$ cat config.mk
export PLATFORM = asap7
export DESIGN_NAME = result_sig_collector
export DESIGN_NICKNAME = d
export VERILOG_FILES = /design/src/rtl/result_sig_collector.sv
export SDC_FILE = /design/constraint.sdc
export NUM_CORES = 1
export LEC_CHECK = 0
export ABC_CLOCK_PERIOD_IN_PS = 975
export BUFFER_PORTS_ARGS = -buffer_cell BUFx2_ASAP7_75t_R
export CAP_MARGIN = 20
export CELL_PAD_IN_SITES_DETAIL_PLACEMENT = 1
export CELL_PAD_IN_SITES_GLOBAL_PLACEMENT = 1
export CORE_MARGIN = 1.5
export CORE_UTILIZATION = 39
export CORNER = TC
export CTS_CLUSTER_SIZE = 30
export DETAILED_ROUTE_END_ITERATION = 10
export PLACE_DENSITY_LB_ADDON = 0.1
export REMOVE_ABC_BUFFERS = 1
export SYNTH_ARGS = -nofsm -noshare
export SYNTH_HDL_FRONTEND = slang
export SYNTH_SLANG_ARGS = --single-unit
$ cat constraint.sdc
# times in ps, capacitances in fF
create_clock -name clk -period 975 [get_ports clk]
set_clock_uncertainty 5 [all_clocks]
set_input_delay 195 -clock clk [delete_from_list [all_inputs] [get_ports clk]]
set_output_delay 195 -clock clk [all_outputs]
set_load 1 [all_outputs]
$ cat src/rtl/result_sig_collector.sv
// result_sig_collector
// Compresses a valid/ready stream of DATA_W-bit results into a per-frame
// summary: MISR signature, saturating beat count, and unsigned min/max.
// The summary is presented on a held valid/ready port after the last beat.

module result_sig_collector #(
    parameter int               DATA_W  = 10,
    parameter int               SIG_W   = 16,
    parameter logic [SIG_W-1:0] POLY    = 16'h1021,
    parameter logic [SIG_W-1:0] SEED    = 16'hFFFF,
    parameter int               COUNT_W = 16
) (
    input  logic               clk,
    input  logic               rst,
    input  logic               clear,
    input  logic               in_valid,
    output logic               in_ready,
    input  logic [DATA_W-1:0]  in_data,
    input  logic               in_last,
    output logic               sig_valid,
    input  logic               sig_ready,
    output logic [SIG_W-1:0]   sig_value,
    output logic [COUNT_W-1:0] sig_count,
    output logic [DATA_W-1:0]  sig_min,
    output logic [DATA_W-1:0]  sig_max
);

    typedef enum logic {
        COLLECT = 1'b0,
        HOLD    = 1'b1
    } state_t;

    state_t             state;
    logic [SIG_W-1:0]   misr;
    logic [COUNT_W-1:0] count;
    logic [DATA_W-1:0]  min_val;
    logic [DATA_W-1:0]  max_val;
    logic               accept;

    // One MISR step: shift left, fold the dropped MSB back through POLY,
    // then XOR in the zero-extended data word.
    function automatic logic [SIG_W-1:0] misr_step(
        input logic [SIG_W-1:0]  cur,
        input logic [DATA_W-1:0] d
    );
        logic [SIG_W-1:0] ext;
        logic [SIG_W-1:0] fb;
        ext              = '0;
        ext[DATA_W-1:0]  = d;
        fb               = cur[SIG_W-1] ? POLY : '0;
        return {cur[SIG_W-2:0], 1'b0} ^ fb ^ ext;
    endfunction

    // Beat counter sticks at all-ones instead of wrapping.
    function automatic logic [COUNT_W-1:0] count_sat_inc(
        input logic [COUNT_W-1:0] c
    );
        if (&c) begin
            return c;
        end
        return c + COUNT_W'(1);
    endfunction

    function automatic logic [DATA_W-1:0] umin(
        input logic [DATA_W-1:0] a,
        input logic [DATA_W-1:0] b
    );
        return (b < a) ? b : a;
    endfunction

    function automatic logic [DATA_W-1:0] umax(
        input logic [DATA_W-1:0] a,
        input logic [DATA_W-1:0] b
    );
        return (b > a) ? b : a;
    endfunction

    // Ready only while collecting; clear blocks acceptance so an aborted
    // cycle never contributes a beat.
    assign in_ready = (state == COLLECT) && !clear;
    assign accept   = in_valid && in_ready;

    // The accumulators double as the summary outputs; they hold their
    // frame-start values while a frame is empty.
    assign sig_value = misr;
    assign sig_count = count;
    assign sig_min   = min_val;
    assign sig_max   = max_val;

    // Frame FSM and accumulators; sig_valid is registered alongside state.
    always_ff @(posedge clk or posedge rst) begin
        if (rst) begin
            state     <= COLLECT;
            sig_valid <= 1'b0;
            misr      <= SEED;
            count     <= '0;
            min_val   <= '1;
            max_val   <= '0;
        end else if (state == COLLECT) begin
            if (clear) begin
                misr    <= SEED;
                count   <= '0;
                min_val <= '1;
                max_val <= '0;
            end else if (accept) begin
                misr    <= misr_step(misr, in_data);
                count   <= count_sat_inc(count);
                min_val <= umin(min_val, in_data);
                max_val <= umax(max_val, in_data);
                if (in_last) begin
                    state     <= HOLD;
                    sig_valid <= 1'b1;
                end
            end
        end else begin
            // HOLD: summary frozen until taken; clear has no effect here.
            if (sig_ready) begin
                state     <= COLLECT;
                sig_valid <= 1'b0;
                misr      <= SEED;
                count     <= '0;
                min_val   <= '1;
                max_val   <= '0;
            end
        end
    end

endmodule
==> impl_metrics.json, run 1 <==
{
  "die_area_sq_um": 198.1,
  "dpl_worst_slack_ps": 296.7,
  "routed_wl_mm": 1.088,
  "power.density_nw_per_um2": 2826,
  "finalCritPeriodShare": 0.6941,
  "crit_path_top_delay_cell": "INVx1",
  "grt_pass1_vias": 3349,
  "finalHoldViolCount": 0,
  "ys_ff_latch": 54,
  "setup-tns-final_ps": 0,
  "end_kind": "output pin",
  "ant_nets": 0,
  "clock_latency_ps": 58,
  "timing.final.ws_setup_ps": 298.3,
  "n_antenna_cell": 0,
  "worst_pin_slew_ps": 205.6,
  "synth.distinct_cells": 31,
  "pin_count": 70,
  "rows": 40,
  "p_int_mw": 0.1032,
  "syn_area_per_cell_sq_um": 0.1367,
  "yosysSeqAreaShare": 0.4279,
  "die_x_um": 14.08,
  "grt_max_degree": 55,
  "p_clk_frac": 0.205,
  "clockBufferDepth": 2,
  "layout.nets": 472,
  "leakage_nw": 39.10,
  "numPortBuffers": 69,
  "critPathMaxStageDelay_ps": 108,
  "ir_drop_v": 0.001169,
  "core_region_area_sq_um": 119.0,
  "wl_per_cell_um": 2.034,
  "switching_power_mw": 0.05630,
  "period_minus_slack_ps": 676.7,
  "seq_power_share": 0.438,
  "die_h_um": 14.08,
  "place_hpwl_um": 799.3,
  "h-tree-depth": 2,
  "postLayoutCoreUtil": 0.4746,
  "path_max_fanout": 22,
  "grt_pass1_wl_mm": 1.701,
  "switching_share": 0.3528,
  "crit_required_ps": 775,
  "placed_cells": 529,
  "overflow": 0,
  "cts_sinks": 54,
  "grt_usage": 0.06618,
  "stdcell_count": 535,
  "setup_viol": 0,
  "max-slew-margin-rel": 0.3577,
  "synth_area_sq_um": 47.84,
  "numCtsBuffers": 5,
  "cts-resized-gates": 0,
  "drive_gt1_frac": 0.3407,
  "clockRootBuffer": "BUFx4",
  "path_clk_slew_ps": 28,
  "initialDrtViolationCount": 80,
  "drv_slew": 0,
  "netlist_instances": 350,
  "rsz0062_at_grt": "false",
  "fmax_mhz": 1478,
  "status": "finished, final reports clean",
  "yosysWarnings": 1,
  "crit_chain": "BUFx2 > INVx1 > NAND2x1 > INVx1 > BUFx2",
  "dr.pass1.iters": 3,
  "initial_core_util": 0.4021,
  "vias_per_cell": 6.467,
  "crit_arrival_ps": 477,
  "path_class": "input port to output pin",
  "cts_tree": "done",
  "place_congestion": 0.5211,
  "drv_cap": 0,
  "postCtsHoldBufs": 0,
  "cp-start-kind": "input port",
  "syn_to_final_growth_pct": 18.04,
  "comb_power_share": 0.358,
  "cts_setup_buffers": 0,
  "holdCritPathClass": "register to register",
  "via_count": 3460,
  "drc": 0
}
area by class of cell:
cell class / instances / area [sq um]
clock buffer: 6 / 0.6853
inverter: 68 / 2.989
timing repair buffer: 70 / 5.118
fill: 841 / 62.50
tie: 54 / 2.362
sequential: 54 / 20.47
tap: 80 / 2.333
multi-input combinational: 203 / 22.51
path summary, 6_finish.rpt:
kind                                  from         end  slack (ps)  cells after the start
worst min register to register  sig_min[1]  sig_min[1]          53                      1
max in group asynchronous              rst  sig_min[5]         684                      3
min in group asynchronous              rst   sig_valid         179                      3
worst max register to register       state  sig_min[9]         492                      5
worst max-delay path                 clear    in_ready         298                      5
worst min-delay path            sig_min[1]  sig_min[1]          53                      1
power by group through the flow:
stage	clock network [mW]	logic (mW)	registers, mW
2_1_floorplan	0	0.0415	0.0705
3_3_place_gp	0	0.0573	0.0715
3_5_place_dp	0	0.0577	0.0717
4_1_cts	0.0333	0.0580	0.0699
5_1_grt	0.0349	0.0607	0.0706
6_report	0.0326	0.0571	0.0698
state kept, by name (all words and copies together), names as in the netlist:
register	count
sig_min	10
sig_valid	1
sig_count	16
state	1
sig_max	10
sig_value	16
cell usage after synthesis (all sizes together):
library cell | instances | area, sq um
INV | 68 | 2.974
DFFASRHQN | 54 | 20.47
OA21 | 26 | 2.654
BUF | 24 | 1.837
OR3 | 21 | 1.837
AND4 | 15 | 1.531
NAND2 | 14 | 1.225
XNOR2 | 14 | 2.245
AO21 | 12 | 1.050
OAI21 | 12 | 1.400
XOR2 | 12 | 1.925
AO22 | 11 | 1.443
AOI21 | 11 | 1.283
AND3 | 8 | 0.6998
OR2 | 8 | 0.6998
OR4 | 8 | 0.8311
MAJ | 7 | 0.9185
NOR2 | 7 | 0.6124
AND2 | 5 | 0.4374
OR5 | 3 | 0.3499
AND5 | 2 | 0.2333
OA211 | 2 | 0.2333
AO31 | 1 | 0.2333
AOI22 | 1 | 0.1458
NAND3 | 1 | 0.1604
OA22 | 1 | 0.1458
OA31 | 1 | 0.2187
TIEHI | 1 | 0.04374
through the flow:
step / power (mW) / hold slack, ps / cell area [sq um]
after floorplan: 0.1120 / 51.17 / 48.32
after global placement: 0.1288 / 53.33 / 55.78
after detailed placement: 0.1294 / 53.72 / 55.78
after CTS: 0.1612 / 52.58 / 56.47
after global routing: 0.1663 / 54.97 / 56.47
final: 0.1596 / 52.85 / 56.47
layer usage:
layer / routed length [um] / part of all wire / GRT usage / up-vias
M7: 0 / 0 / 0 / -
M6: 0 / 0 / 0 / 0
M5: 29 / 0.027 / 0.01317 / 0
M4: 71 / 0.065 / 0.02044 / 37
M3: 541 / 0.50 / 0.1386 / 147
M2: 445 / 0.41 / 0.1492 / 1971
M1: - / - / - / 1305
worst max-delay path: cells and delay by family:
family | cells | cell delay (ps)
buffers and inverters | 4 | 193
AND/OR/NAND/NOR | 1 | 82
cell families after synthesis:
| group | share of synthesized area |
|---|---|
| AO/OA/AOI/OAI | 0.1841 |
| XOR/XNOR | 0.08717 |
| adder cells (fa/ha/maj) | 0.01920 |
| buffers and inverters | 0.1006 |
| flip-flops | 0.4279 |
| other | 0.0009144 |
| AND/OR/NAND/NOR | 0.1801 |
cell usage in the layout, fill, tap and decap left out, types with 2 or more instances in the layout:
| cell | count |
|---|---|
| AND5x1 | 2 |
| TIEHIx1 | 54 |
| NOR2x1 | 7 |
| MAJx2 | 7 |
| INVx1 | 67 |
| OR4x1 | 7 |
| AND2x2 | 5 |
| OA211x2 | 2 |
| OA21x2 | 26 |
| AND3x1 | 8 |
| NAND2x1 | 14 |
| AOI21x1 | 11 |
| OR3x1 | 21 |
| AO21x1 | 12 |
| DFFASRHQNx1 | 54 |
| AO22x1 | 11 |
| OR2x2 | 8 |
| AND4x1 | 15 |
| XOR2x2 | 12 |
| BUFx2 | 69 |
| BUFx4 | 5 |
| XNOR2x2 | 14 |
| OR5x1 | 3 |
| OAI21x1 | 12 |
(Power assumes the default switching activity.)
==> inputs of run 2 (changes only) <==
ABC_AREA = 1   (was not set)
ABC_CLOCK_PERIOD_IN_PS = 700   (was 975)
clock period = 700 ps   (was 975 ps; I/O delays follow)
==> run 2 against run 1 <==
Against the previous run:
- combinational power is 96% higher
- via count increased by 18%
- first-iteration DRC count is 30% lower
- synthesized cell count rose by 26%
- die area grew 13%
- sequential share of layout area shrank 5.0 points
- sequential cell count is the same
- global-route usage rose by 0.19 points
- total power up 69%
- register-to-register slack worse by 250 ps
- final cell count rose by 20%
- critical path depth decreased by 1
==> impl_metrics.json, run 2 <==
{
  "postLayoutCoreUtil": 0.4723,
  "p_int_mw": 0.1611,
  "die_h_um": 14.96,
  "initial_core_util": 0.4027,
  "hp-start": "sig_value[9]",
  "numPortBuffers": 69,
  "clockRootBuffer": "BUFx4",
  "grt_usage": 0.06813,
  "max-slew-margin-rel": 0.4452,
  "cts_setup_buffers": 0,
  "cp-start-kind": "register",
  "crit_arrival_ps": 342,
  "vias_per_cell": 6.317,
  "m2_usage": 0.1430,
  "r2r-start": "state",
  "final_common_cell": "INVx1",
  "power.density_nw_per_um2": 4118,
  "postCtsHoldBufs": 0,
  "cts_sinks": 54,
  "end_kind": "output pin",
  "routed_wl_mm": 1.238,
  "leakage_nw": 44.49,
  "yosysWarnings": 1,
  "seq_power_share": 0.374,
  "clock_latency_ps": 60,
  "netlist_instances": 441,
  "p_clk_frac": 0.210,
  "place_hpwl_um": 971.9,
  "syn_to_final_growth_pct": 17.27,
  "layout_common_cells": "INVx1, NAND2x1, BUFx2, OAI21x1",
  "period_minus_slack_ps": 487.5,
  "status": "finished, final reports clean",
  "path_max_fanout": 22,
  "ys_ff_latch": 54,
  "holdCritPathClass": "register to register",
  "comb_power_share": 0.416,
  "numCtsBuffers": 5,
  "yosys-top-cells-count": "INVx1, NAND2x1, OAI21x1",
  "m4_usage": 0.02018,
  "timing.hold.ws_ps": 51.18,
  "synth-async-reset-ratio": 1.000,
  "core_region_area_sq_um": 138.6,
  "synth.distinct_cells": 33,
  "ant_nets": 0,
  "r2r_end": "sig_min[2]",
  "seq_area_sq_um": 20.47,
  "pin_count": 70,
  "overflow": 0,
  "busiest_layer": "M3",
  "worst_pin_slew_ps": 177.5,
  "netlist.area_leader.share": 0.3669,
  "switching_share": 0.4020,
  "place_congestion": 0.5317,
  "ir_drop_v": 0.001232,
  "setup-tns-final_ps": 0,
  "m3_usage": 0.1478,
  "cts_tree": "done",
  "n_antenna_cell": 0,
  "yosysSeqAreaShare": 0.3669,
  "die_x_um": 14.96,
  "reg2regPathDepth": 7,
  "grt_pass1_vias": 3999,
  "hold_path_depth": 1,
  "setup_viol": 0,
  "syn_area_per_cell_sq_um": 0.1265,
  "die_area_sq_um": 223.8,
  "clockBufferDepth": 2,
  "cts-resized-gates": 0,
  "fmax_mhz": 2051,
  "path_class": "register to output pin",
  "path_clk_slew_ps": 29,
  "initialDrtViolationCount": 56,
  "h-tree-depth": 2,
  "dr.pass1.iters": 2,
  "via_count": 4068,
  "drv_cap": 0,
  "synth_most_common_cell": "INVx1",
  "num-fill-cells": 1002,
  "synth_top_flop_cell": "DFFASRHQNx1",
  "dr_wl_m3_um": 637,
  "layout.nets": 573,
  "switching_power_mw": 0.1083,
  "drv_slew": 0,
  "grt_max_degree": 34,
  "reg2reg_slack_ps": 245,
  "drc": 0,
  "drive_gt1_frac": 0.2384,
  "synth_top_area_cell": "DFFASRHQNx1",
  "rows": 43,
  "synth_area_sq_um": 55.80,
  "finalHoldViolCount": 0,
  "wl_m2_um": 482,
  "wl_per_cell_um": 1.922,
  "route.m4.wl_um": 79,
  "multi_input_area_sq_um": 29.90,
  "crit_required_ps": 555,
  "synthTopCellsByArea": "DFFASRHQNx1, OAI21x1, NAND2x1, AO21x1, INVx1",
  "grt_pass1_wl_mm": 2.018,
  "min_to": "sig_value[9]",
  "finalCritPeriodShare": 0.6964,
  "rsz0062_at_grt": "false"
}
-- run 2: cell families (layout without fill, tap and decap cells) --
logic type | Yosys count | after routing | share of synthesized area
other cells | 1 | 54 | 0.0007839
compound gates | 125 | 125 | 0.2409
xor+xnor | 15 | 15 | 0.04311
fa+ha+maj | 3 | 3 | 0.007055
simple gates | 144 | 144 | 0.2446
flops | 54 | 54 | 0.3669
buf+inv | 99 | 163 | 0.09668
-- run 2: how the worst max path moves through the flow --
stage	start	to	slack (ps)
after detailed placement	state	sig_min[5]	243
after CTS	state	in_ready	211
after floorplan	state	sig_count[0]	-38
final	state	in_ready	213
after global routing	state	in_ready	197
after global placement	state	sig_min[2]	256
-- run 2: power groups by stage --
stage          registers (mW)  clock network (mW)  logic [mW]
3_5_place_dp            0.103                   0       0.114
6_report                0.101              0.0565       0.112
3_3_place_gp            0.103                   0       0.113
2_1_floorplan           0.102                   0      0.0848
5_1_grt                 0.102              0.0602       0.120
4_1_cts                 0.101              0.0579       0.114
-- run 2: per-layer routing --
metal	part of all wire	vias up
M6	0	0
M1	-	1568
M3	0.51	168
M4	0.064	44
M5	0.031	0
M2	0.39	2288
M7	0	-
-- run 2: final cells by class --
type	count	share of cell area
sequential	54	0.3128
tap	86	0.03832
clock buffer	8	0.01582
tie	54	0.03610
multi-input combinational	287	0.4570
timing repair buffer	74	0.08356
inverter	81	0.05637
-- run 2: per-stage QoR --
stage                     instances  area, sq um  setup slack [ps]  power, mW
final                           644        65.44             212.5     0.2694
after global routing            644        65.44             196.6     0.2817
after CTS                       644        65.44             211.3     0.2730
after detailed placement        636        64.40             243.4     0.2173
after global placement          636        64.40             255.9     0.2161
after floorplan                 476        56.40            -38.30     0.1867
-- run 2: critical path, stage by stage, from the launching register on --
cell and delay (ps):
DFFASRHQNx1 130, INVx1 43, NOR2x1 33, BUFx3 42
BUFx2 29
==> inputs of run 3 (changes only) <==
ABC_AREA = 0   (was 1)
ABC_CLOCK_PERIOD_IN_PS = 490   (was 700)
clock period = 490 ps   (was 700 ps; I/O delays follow)
==> run 3 against run 2 <==
Against the previous run:
- register-to-register slack lost 160 ps
- sequential share of layout area is 4.6 points higher
- final cell count is 16% lower
- critical endpoint unchanged
- highest routed layer unchanged
==> impl_metrics.json, run 3 (synthesis results as in run 1) <==
{
  "holdCritPathClass": "register to register",
  "die_area_sq_um": 198.1,
  "finalCritPeriodShare": 0.8422,
  "grt_usage": 0.06849,
  "status": "finished, final reports clean",
  "crit_arrival_ps": 310,
  "die_h_um": 14.08,
  "path_clk_slew_ps": 29,
  "p_clk_frac": 0.240,
  "startpoint": "state",
  "cts-resized-gates": 0,
  "comb_power_share": 0.343,
  "cp-start-kind": "register",
  "final_common_cell": "BUFx2",
  "grt_pass1_vias": 3383,
  "stdcell_count": 539,
  "period_minus_slack_ps": 412.7,
  "initial_core_util": 0.4021,
  "syn_to_final_growth_pct": 19.26,
  "drv_cap": 0,
  "layout_common_cells": "BUFx2, INVx1, DFFASRHQNx1, TIEHIx1, OA21x2",
  "place_congestion": 0.5310,
  "clockRootBuffer": "BUFx4",
  "switching_share": 0.3425,
  "num-fill-cells": 850,
  "ant_nets": 0,
  "r2r-start": "sig_count[2]",
  "drv_slew": 0,
  "hp-start": "sig_min[1]",
  "switching_power_mw": 0.1143,
  "dr.pass1.iters": 3,
  "layout.nets": 474,
  "routed_wl_mm": 1.101,
  "path_max_fanout": 13,
  "placed_area_sq_um": 56.02,
  "placed_cells": 531,
  "numCtsBuffers": 5,
  "wl_per_cell_um": 2.043,
  "finalHoldViolCount": 0,
  "postCtsHoldBufs": 0,
  "rows": 40,
  "setup-tns-final_ps": 0,
  "die_x_um": 14.08,
  "drc": 0,
  "n_antenna_cell": 0,
  "path_class": "register to output pin",
  "clockBufferDepth": 2,
  "core_region_area_sq_um": 119.0,
  "initialDrtViolationCount": 56,
  "stdcell_area_sq_um": 57.05,
  "power.density_nw_per_um2": 5849,
  "fmax_mhz": 2423,
  "grt_pass1_wl_mm": 1.761,
  "rsz0062_at_grt": "false",
  "seq_power_share": 0.417,
  "max-slew-margin-rel": 0.5020,
  "end_kind": "output pin",
  "leakage_nw": 39.89,
  "h-tree-depth": 2,
  "cts_sinks": 54,
  "worst_pin_slew_ps": 159.3,
  "ir_drop_v": 0.001877,
  "cts_setup_buffers": 0,
  "place_hpwl_um": 827.2,
  "drive_gt1_frac": 0.3464,
  "p_int_mw": 0.2193,
  "crit_required_ps": 387,
  "vias_per_cell": 6.588,
  "via_count": 3551,
  "numPortBuffers": 69,
  "grt_max_degree": 29,
  "clock_latency_ps": 60,
  "cts_tree": "done",
  "setup_viol": 0,
  "overflow": 0,
  "pin_count": 70
}
==> run 3: area by class of cell <==
cell class / instances / area [sq um] / area share
clock buffers: 8 / 1.035 / 0.01814
inverters: 68 / 2.989 / 0.05239
multi-input cells: 203 / 22.51 / 0.3946
flip-flops and latches: 54 / 20.47 / 0.3588
well taps: 80 / 2.333 / 0.04089
tie cells: 54 / 2.362 / 0.04140
repair buffers: 72 / 5.351 / 0.09379
==> run 3: through the flow <==
stage | total power [mW] | utilization | setup slack (ps) | hold WS (ps)
after floorplan | 0.2228 | - | 64.35 | 51.17
after global placement | 0.2571 | 0.4708 | 90.27 | 55.67
after detailed placement | 0.2581 | 0.4708 | 77.07 | 55.44
after CTS | 0.3372 | 0.4795 | 77.63 | 54.38
after global routing | 0.3474 | 0.4795 | 64.08 | 51.88
final | 0.3337 | 0.4795 | 77.31 | 54.48
==> run 3: power by group through the flow <==
stage	logic, mW	registers, mW	clock network, mW
floorplan	0.0825	0.140	0
global placement	0.115	0.142	0
detailed placement	0.115	0.143	0
CTS	0.116	0.139	0.0819
global route	0.122	0.140	0.0853
finish	0.115	0.139	0.0800
==> run 3: final timing paths <==
kind | to | depth (start not counted) | slack (ps)
max | in_ready | 3 | 77
min | sig_min[1] | 1 | 54
max reg2reg | sig_count[14] | 6 | 88
min reg2reg | sig_min[1] | 1 | 54
max in group asynchronous | sig_value[13] | 3 | 296
min in group asynchronous | sig_max[1] | 2 | 66
==> run 3: critical path: stages (launching register included) <==
cell	delay (ps)
DFFASRHQNx1	91
NAND2x1	57
INVx1	59
BUFx2	39
==> run 3: per-layer routing <==
metal / GRT usage / vias to the layer above / routed length [um]
M1: - / 1311 / -
M2: 0.1551 / 2039 / 443
M3: 0.1413 / 161 / 544
M4: 0.02145 / 40 / 85
M5: 0.01543 / 0 / 28
M6: 0 / 0 / 0
M7: 0 / - / 0
